$ cat config.mk
export PLATFORM = ihp-sg13g2
export DESIGN_NAME = hazard_scoreboard
export DESIGN_NICKNAME = d
export VERILOG_FILES = /design/src/rtl/cpu_pkg.sv /design/src/rtl/hazard_match.sv /design/src/rtl/hazard_scoreboard.sv
export SDC_FILE = /design/constraint.sdc
export NUM_CORES = 1
export LEC_CHECK = 0
export ABC_AREA = 1
export BUFFER_PORTS_ARGS = -buffer_cell sg13g2_buf_2
export CORE_MARGIN = 18
export CORE_UTILIZATION = 49
export DETAILED_ROUTE_END_ITERATION = 6
export PLACE_DENSITY = 0.7
export SLEW_MARGIN = 30
export SYNTH_ARGS = -nofsm -noshare
export SYNTH_HDL_FRONTEND = slang
export SYNTH_SLANG_ARGS = --single-unit
$ cat constraint.sdc
create_clock -name clock -period 2.56 [get_ports clock]
set_input_delay 0.384 -clock clock [delete_from_list [all_inputs] [get_ports clock]]
set_output_delay 0.384 -clock clock [all_outputs]
set_load 0.03 [all_outputs]
$ cat src/rtl/cpu_pkg.sv
// Shared definitions for the MIPS core's hazard and forwarding logic.
package cpu_pkg;

  // Architectural register address width and the hardwired-zero register.
  localparam int REG_ADDR_W = 5;
  localparam logic [REG_ADDR_W-1:0] REG_ZERO = '0;

  // Forwarding-select encoding for the EX operand muxes.
  localparam int FWD_RF  = 0;  // register file
  localparam int FWD_EX  = 1;  // EX output (entry 0)
  localparam int FWD_MEM = 2;  // MEM output (entry 1)
  localparam int FWD_WB  = 3;  // WB output (entry 2)

  // Readiness countdown width; LOAD_LAT-1 must fit.
  localparam int LAT_W = 4;

  // One in-flight producer: destination register and cycles until forwardable.
  typedef struct packed {
    logic                  valid;
    logic [REG_ADDR_W-1:0] dst;
    logic [LAT_W-1:0]      cnt;
  } sb_entry_t;

endpackage

$ cat src/rtl/hazard_match.sv
// Youngest-match priority encoder: finds the lowest-index valid entry whose
// destination equals the requested source register.
module hazard_match
  import cpu_pkg::*;
#(
  parameter int DEPTH = 3,
  parameter int SEL_W = $clog2(DEPTH + 1)
) (
  input  logic                  req_i,
  input  logic [REG_ADDR_W-1:0] addr_i,
  input  sb_entry_t             entries_i [DEPTH],
  output logic                  hit_o,
  output logic [SEL_W-1:0]      index_o,
  output logic                  not_ready_o
);

  // Scan oldest to youngest so the youngest match overwrites older ones.
  always_comb begin
    hit_o       = 1'b0;
    index_o     = '0;
    not_ready_o = 1'b0;
    for (int i = DEPTH - 1; i >= 0; i--) begin
      if (req_i && entries_i[i].valid && (entries_i[i].dst == addr_i)) begin
        hit_o       = 1'b1;
        index_o     = SEL_W'(i);
        not_ready_o = (entries_i[i].cnt != '0);
      end
    end
  end

endmodule

$ cat src/rtl/hazard_scoreboard.sv
// ID-stage hazard scoreboard: tracks in-flight destinations in a shift
// pipeline mirroring EX..WB, stalls on not-yet-ready producers and drives
// per-operand forwarding selects. REG_ADDR_W must match cpu_pkg.
module hazard_scoreboard
  import cpu_pkg::*;
#(
  parameter int REG_ADDR_W = cpu_pkg::REG_ADDR_W,
  parameter int DEPTH      = 3,
  parameter int ALU_LAT    = 1,
  parameter int LOAD_LAT   = 2,
  parameter int CNT_W      = 32,
  parameter int SEL_W      = $clog2(DEPTH + 1)
) (
  input  logic                  clock,
  input  logic                  start,
  input  logic                  issue_valid,
  input  logic [REG_ADDR_W-1:0] rs_addr,
  input  logic                  rs_used,
  input  logic [REG_ADDR_W-1:0] rt_addr,
  input  logic                  rt_used,
  input  logic [REG_ADDR_W-1:0] rd_addr,
  input  logic                  rd_we,
  input  logic                  is_load,
  input  logic                  flush,
  output logic                  stall,
  output logic [SEL_W-1:0]      fwd_sel_a,
  output logic [SEL_W-1:0]      fwd_sel_b,
  output logic                  busy,
  output logic [CNT_W-1:0]      stall_count
);

  sb_entry_t         entry_q [DEPTH];
  sb_entry_t         entry_d [DEPTH];
  logic [CNT_W-1:0]  stall_count_q, stall_count_d;

  logic              a_req, a_hit, a_not_ready;
  logic              b_req, b_hit, b_not_ready;
  logic [SEL_W-1:0]  a_index, b_index;
  logic              issue_ok;

  // A source only looks for producers when it is actually read and non-zero.
  assign a_req = issue_valid & rs_used & (rs_addr != REG_ZERO);
  assign b_req = issue_valid & rt_used & (rt_addr != REG_ZERO);

  hazard_match #(.DEPTH(DEPTH), .SEL_W(SEL_W)) u_match_a (
    .req_i       (a_req),
    .addr_i      (rs_addr),
    .entries_i   (entry_q),
    .hit_o       (a_hit),
    .index_o     (a_index),
    .not_ready_o (a_not_ready)
  );

  hazard_match #(.DEPTH(DEPTH), .SEL_W(SEL_W)) u_match_b (
    .req_i       (b_req),
    .addr_i      (rt_addr),
    .entries_i   (entry_q),
    .hit_o       (b_hit),
    .index_o     (b_index),
    .not_ready_o (b_not_ready)
  );

  // Flush wins over stall: a squashed instruction never waits.
  assign stall     = issue_valid & ~flush & ((a_hit & a_not_ready) | (b_hit & b_not_ready));
  assign fwd_sel_a = a_hit ? a_index + SEL_W'(FWD_EX) : SEL_W'(FWD_RF);
  assign fwd_sel_b = b_hit ? b_index + SEL_W'(FWD_EX) : SEL_W'(FWD_RF);

  // Only register-writing, non-zero-destination instructions that really issue enter the pipe.
  assign issue_ok  = issue_valid & ~stall & ~flush & rd_we & (rd_addr != REG_ZERO);

  // Busy whenever any stage still holds a producer.
  always_comb begin
    busy = 1'b0;
    for (int i = 0; i < DEPTH; i++) begin
      busy = busy | entry_q[i].valid;
    end
  end

  // Next pipeline contents: new issue or bubble at entry 0, older entries shift with countdown.
  always_comb begin
    entry_d[0] = '0;
    if (issue_ok) begin
      entry_d[0].valid = 1'b1;
      entry_d[0].dst   = rd_addr;
      entry_d[0].cnt   = is_load ? LAT_W'(LOAD_LAT - 1) : LAT_W'(ALU_LAT - 1);
    end
    for (int i = 1; i < DEPTH; i++) begin
      entry_d[i] = entry_q[i-1];
      if (entry_q[i-1].cnt != '0) begin
        entry_d[i].cnt = entry_q[i-1].cnt - LAT_W'(1);
      end
    end
  end

  // Saturating count of stalled cycles.
  always_comb begin
    stall_count_d = stall_count_q;
    if (stall && (stall_count_q != '1)) begin
      stall_count_d = stall_count_q + CNT_W'(1);
    end
  end

  // State registers with synchronous active-low reset.
  always_ff @(posedge clock) begin
    if (!start) begin
      for (int i = 0; i < DEPTH; i++) begin
        entry_q[i] <= '0;
      end
      stall_count_q <= '0;
    end else begin
      for (int i = 0; i < DEPTH; i++) begin
        entry_q[i] <= entry_d[i];
      end
      stall_count_q <= stall_count_d;
    end
  end

  assign stall_count = stall_count_q;

endmodule

==> flow_summary.toml, run 1 <==
[setup_path]
cp-startpoint = "stall_count[1]"
timing.critical_path.slowest_cell_delay_ns = 0.21
cpMostUsedCell = "nor3_2"
crit_arrival_ns = 2.37
worstPathBufferInverterCount = 2
crit_fanout = 8
cp-end-kind = "flip-flop"
cp_cell_sequence = "nand2_2 -> nor3_2 -> nand4_1 -> nor3_2 -> nand3_1 -> nor3_2 -> nand3_1 -> nor3_2 -> nand4_1 -> nor3_2 -> nand3_1 -> buf_1 -> buf_1 -> nand2_1 -> nand2_1 -> a21oi_1"
required_ns = 2.67
worstReg2RegStart = "stall_count[1]"
crit_path_top_delay_cell = "dfrbpq_1"
worstSetupStartpointType = "flip-flop"
worstSetupPathType = "reg -> reg"
crit_family = "simple AND/OR/NAND/NOR gates"

[detailed_routing]
wl_metal4_um = 200
wirelength_um = 10300
wl_per_cell_um = 19.3
num_vias = 2746
drt-initial-drc-count = 206
metal2Wirelength_um = 5670
wl_metal3_um = 4440
dr.max_layer_used = "Metal4"
drc = 0
ant_nets = 0
viasPerCell = 5.15
first_pass_iters = 4

[final_layout]
layout_common_cells = "nand2_1, inv_1, buf_2, dfrbpq_1, tiehi"
drive_gt1_frac = 0.163
layout_commonest_cell = "nand2_1"
final_area_mm2 = 0.00674
layout.nets = 555
antenna_cells = 0
area_growth_pct = 19.4

[clock_tree]
clockBufferDepth = 2
worst_skew_pair.late_latency_ns = 0.23
cts_tree = "built"
ctsHoldBuffers = 0
cts_sinks = 53
cts_root_buf = "buf_4"
path_clk_slew_ns = 0.05
cts_buffers = 9
htreeDepth = 3

[sta]
fin_ws_ns = 0.297
period_minus_slack_ns = 2.26
timing.setup.tns_ns = 0
timing.slew.headroom = 0.895
timing.final.hold_violations = 0
rsz0062_at_grt = "false"
max_freq_ghz = 0.442
maxSlewViolCount = 0
fin_crit_sh = 0.884
worstMarginPinSlew_ns = 0.264
clock-skew-final_ns = 0.00379
drv_fanout = 0
setup_viol_count_final = 0

[global_routing]
antenna_found_initial = 0
track_usage = 0.0721
grt_pass1_wl_um = 16900
grt_overflow = 0
grt_max_degree = 9
grt_pass1_vias = 2852

[synth]
synth_cell_type_count = 27
ys_seq_elements = 53
synth_area_leader_cell = "dfrbpq_1"
synthXorXnorAreaFrac = 0.0875
synth_area_per_cell_um2 = 14.1
synthFlopType = "dfrbpq_1"
muxShareOfSynthArea = 0
synth_compound_area_frac = 0.0521
yosysTopAreaCellShare = 0.460
ys_seq_area_frac = 0.460
yosysWarnings = 1
syn_inst = 400
syn_area_mm2 = 0.00564
synth_comb_area_leader = "simple AND/OR/NAND/NOR gates"
synth-simple-area-share = 0.315
synthTopCellsByArea = "dfrbpq_1, nand2_1, xor2_1"

[place]
gp_congestion = 0.481
hpwl_um = 8500
dp_worst_setup_slack_ns = 0.173
portBuffers = 60
place_area_mm2 = 0.00655

[power]
finalPower_uw = 1500
p_leak_uw = 0.308
peakVddDrop_mv = 3.00
powerDensity_mw_per_mm2 = 222

[floorplanning]
fp.dieArea_mm2 = 0.0205
initial_core_util = 0.498
die_w_um = 143
fp.dieH_um = 143
nWellTaps = 0
io_pins = 61
core_mm2 = 0.0113
rows = 28

[job]
drv_cap = 0

[hold_path]
hold_path.class = "reg -> reg"
hold_start = "entry_d[9]"

[outcome]
status = "finished, final reports clean"
-- sequential cells by signal, summed over array words and instances, names as in the netlist --
signal	cells
entry_d	12
entry_q	9
stall_count	32
-- layer usage --
| metal | vias to the layer above | GRT usage |
|---|---|---|
| Metal2 | 1199 | 0.181 |
| Metal4 | 0 | 0 |
| Metal3 | 38 | 0.115 |
| Metal1 | 1509 | - |
| Metal5 | - | 0 |
-- area by class of cell --
class                   instances  area, um2
clock buffers                   9        131
clock inverters                 3       16.3
fillers                       648       4590
inverters                      62        339
multi-input cells             272       2570
flip-flops and latches         53       2600
tie cells                      54        392
repair buffers                 80        691
-- metrics by stage --
step / std cells / hold WS, ns / util
6_report: 533 / 0.276 / 0.595
5_1_grt: 533 / 0.262 / 0.595
4_1_cts: 529 / 0.279 / 0.591
3_5_place_dp: 517 / 0.265 / 0.578
3_3_place_gp: 517 / 0.252 / 0.578
2_1_floorplan: 452 / 0.246 / -
-- power by group --
group	switching (uW)	internal [uW]
Clock	176	133
Combinational	39.7	26.7
Sequential	2.48	1120
-- synthesized netlist by cell type, types with 7 or more instances --
library cell   n
inv_1         61
nand3_1       32
nor2b_1       19
nand4_1        9
dfrbpq_1      53
nor2_1        35
nor3_1        18
nand2_1       67
nand2_2        7
a21oi_1       20
xor2_1        23
nand2b_1      11
xnor2_1       11
-- path summary, 6_finish.rpt --
path | endpoint | slack, ns | cells after the start
worst min register to register | entry_q[9] | 0.28 | 2
worst min-delay path | entry_q[9] | 0.28 | 2
worst max-delay path | stall_count[3] | 0.30 | 16
worst max register to register | stall_count[3] | 0.30 | 16
-- worst min-delay path, cell delays in order, from the launching register on --
cell and delay, ns:
dfrbpq_1 0.19, nand2_1 0.04, inv_1 0.02
-- cell families (layout without fill, tap and decap cells) --
kind of cell    after synthesis  in the layout
buf+inv                      73            154
other cells                   2             54
flops                        53             53
compound gates               30             30
simple gates                208            208
xor+xnor                     34             34
-- repair_timing --
action                     4_1_cts  5_1_grt
setup endpoints to repair        0       28
resized for setup                0        1
setup buffers                    0        4
No activity file was read; power rests on OpenSTA's default activity.
==> run 2, diff against run 1 <==
--- a/config.mk
+++ b/config.mk
@@ -8,9 +8,9 @@
 export ABC_AREA = 1
 export BUFFER_PORTS_ARGS = -buffer_cell sg13g2_buf_2
 export CORE_MARGIN = 18
-export CORE_UTILIZATION = 49
+export CORE_UTILIZATION = 57
 export DETAILED_ROUTE_END_ITERATION = 6
-export PLACE_DENSITY = 0.7
+export PLACE_DENSITY = 0.8
 export SLEW_MARGIN = 30
 export SYNTH_ARGS = -nofsm -noshare
 export SYNTH_HDL_FRONTEND = slang
==> constraint.sdc (replaced) <==
create_clock -name clock -period 2.56 [get_ports clock]
set_input_delay 0.512 -clock clock [delete_from_list [all_inputs] [get_ports clock]]
set_output_delay 0.512 -clock clock [all_outputs]
set_load 0.03 [all_outputs]
==> flow_summary.toml, run 2 (synthesized netlist as in run 1, its figures left out) <==
[detailed_routing]
wl_metal3_um = 4350
ant_nets = 0
first_pass_iters = 4
num_vias = 2790
viasPerCell = 5.21
metal2Wirelength_um = 6030
wl_per_cell_um = 20.0
drt-initial-drc-count = 228
wirelength_um = 10700
wl_metal4_um = 357
drc = 0

[place]
dpl.cell_count = 523
hpwl_um = 8830
portBuffers = 60
gp_congestion = 0.491

[setup_path]
crit_fanout = 8
cp_cell_sequence = "buf_2 -> xor2_1 -> nor4_1 -> nand4_1 -> nand2b_1 -> o21ai_1 -> a221oi_1 -> nor2_2 -> buf_2"
worstSetupStartpointType = "input pin"
crit_path_top_delay_cell = "a221oi_1"
worstSetupPathType = "in -> out"
cp-end-kind = "primary output"
timing.critical_path.slowest_cell_delay_ns = 0.23
cpMostUsedCell = "buf_2"
worstPathBufferInverterCount = 2
crit_family = "simple AND/OR/NAND/NOR gates"
crit_arrival_ns = 1.79
required_ns = 2.05

[floorplanning]
io_pins = 61
initial_core_util = 0.581
fp.dieH_um = 135
nWellTaps = 0
die_w_um = 135
rows = 26
core_mm2 = 0.00972
fp.dieArea_mm2 = 0.0184

[global_routing]
antenna_found_initial = 0
grt_pass1_vias = 2783
grt_max_degree = 9
grt_pass1_wl_um = 16900
track_usage = 0.0827
grt_overflow = 0

[power]
peakVddDrop_mv = 4.03
powerDensity_mw_per_mm2 = 222
p_leak_uw = 0.211

[outcome]
status = "finished, final reports clean"

[job]
drv_cap = 0

[final_layout]
largest_register_ffs = 32
layout.nets = 558
instances_no_fill = 536
layout_commonest_cell = "nand2_1"
antenna_cells = 0
area_growth_pct = 20.0
layout_common_cells = "nand2_1, inv_1, buf_2, dfrbpq_1, tiehi"
drive_gt1_frac = 0.166

[sta]
clock-skew-final_ns = 0.00692
timing.slew.headroom = 0.883
maxSlewViolCount = 0
period_minus_slack_ns = 2.30
max_freq_ghz = 0.435
setup_viol_count_final = 0
timing.setup.tns_ns = 0
worstMarginPinSlew_ns = 0.294
timing.final.hold_violations = 0
drv_fanout = 0
rsz0062_at_grt = "false"
fin_crit_sh = 0.898

[clock_tree]
clockBufferDepth = 2
cts_tree = "built"
cts_sinks = 53
path_clk_slew_ns = 0.05
cts_buffers = 9
ctsHoldBuffers = 0
htreeDepth = 3
cts_root_buf = "buf_4"
worst_skew_pair.late_latency_ns = 0.24

[hold_path]
hold_path.class = "reg -> reg"
-- run 2: cell types whose count changed in the layout (fill, tap and decap cells not counted), sizes merged --
cell	before	now
buf	89	92
-- run 2: layout make-up --
type	instances	area, um2
clock inverter	3	16.3
tie	54	392
inverter	62	339
clock buffer	9	131
sequential	53	2600
timing repair buffer	83	728
fill	509	2950
multi-input combinational	272	2570
-- run 2: path summary, 6_finish.rpt --
kind | from | end | slack, ns | depth (start not counted)
setup reg to reg | stall_count[1] | stall_count[1] | 0.29 | 17
hold / removal | entry_d[9] | entry_q[9] | 0.27 | 2
setup / recovery | rt_addr[1] | stall | 0.26 | 9
hold reg to reg | entry_d[9] | entry_q[9] | 0.27 | 2
-- run 2: power breakdown --
part	switching, uW	internal [uW]
registers	2.54	1120
logic	41.6	26.9
clock network	176	133
total	220	1280
-- run 2: timing repair --
action	CTS	global route
gates resized for setup	0	1
endpoints found under the setup margin	0	15
setup buffers	0	1
-- run 2: through the flow --
step	setup WS (ns)	utilization	cell area, um2	power (uW)	hold WS [ns]
3_5_place_dp	0.0729	0.680	6600	1210	0.255
3_3_place_gp	0.204	0.680	6600	1200	0.252
4_1_cts	0.199	0.695	6750	1510	0.268
5_1_grt	0.0224	0.697	6770	1550	0.281
2_1_floorplan	0.409	-	6020	1180	0.246
6_report	0.262	0.697	6770	1500	0.266
-- run 2: worst register-to-register path: stages, from the launching register on --
cell,delay [ns]
dfrbpq_1,0.22
nand2_2,0.08
nor3_2,0.10
nand4_1,0.12
buf_4,0.11
nor3_2,0.12
nand3_1,0.14
nor3_2,0.13
nand3_1,0.11
nor3_2,0.09
nand4_1,0.16
nor3_2,0.13
nand3_1,0.16
buf_4,0.14
buf_1,0.14
nand2_1,0.07
nand2_1,0.05
a21oi_1,0.07
-- run 2: routing by layer --
| metal | GRT usage | share of wire | vias to the layer above |
|---|---|---|---|
| Metal1 | - | - | 1520 |
| Metal4 | 0.00104 | 0.033 | 0 |
| Metal3 | 0.119 | 0.41 | 80 |
| Metal2 | 0.223 | 0.56 | 1190 |
| Metal5 | 0 | 0 | - |
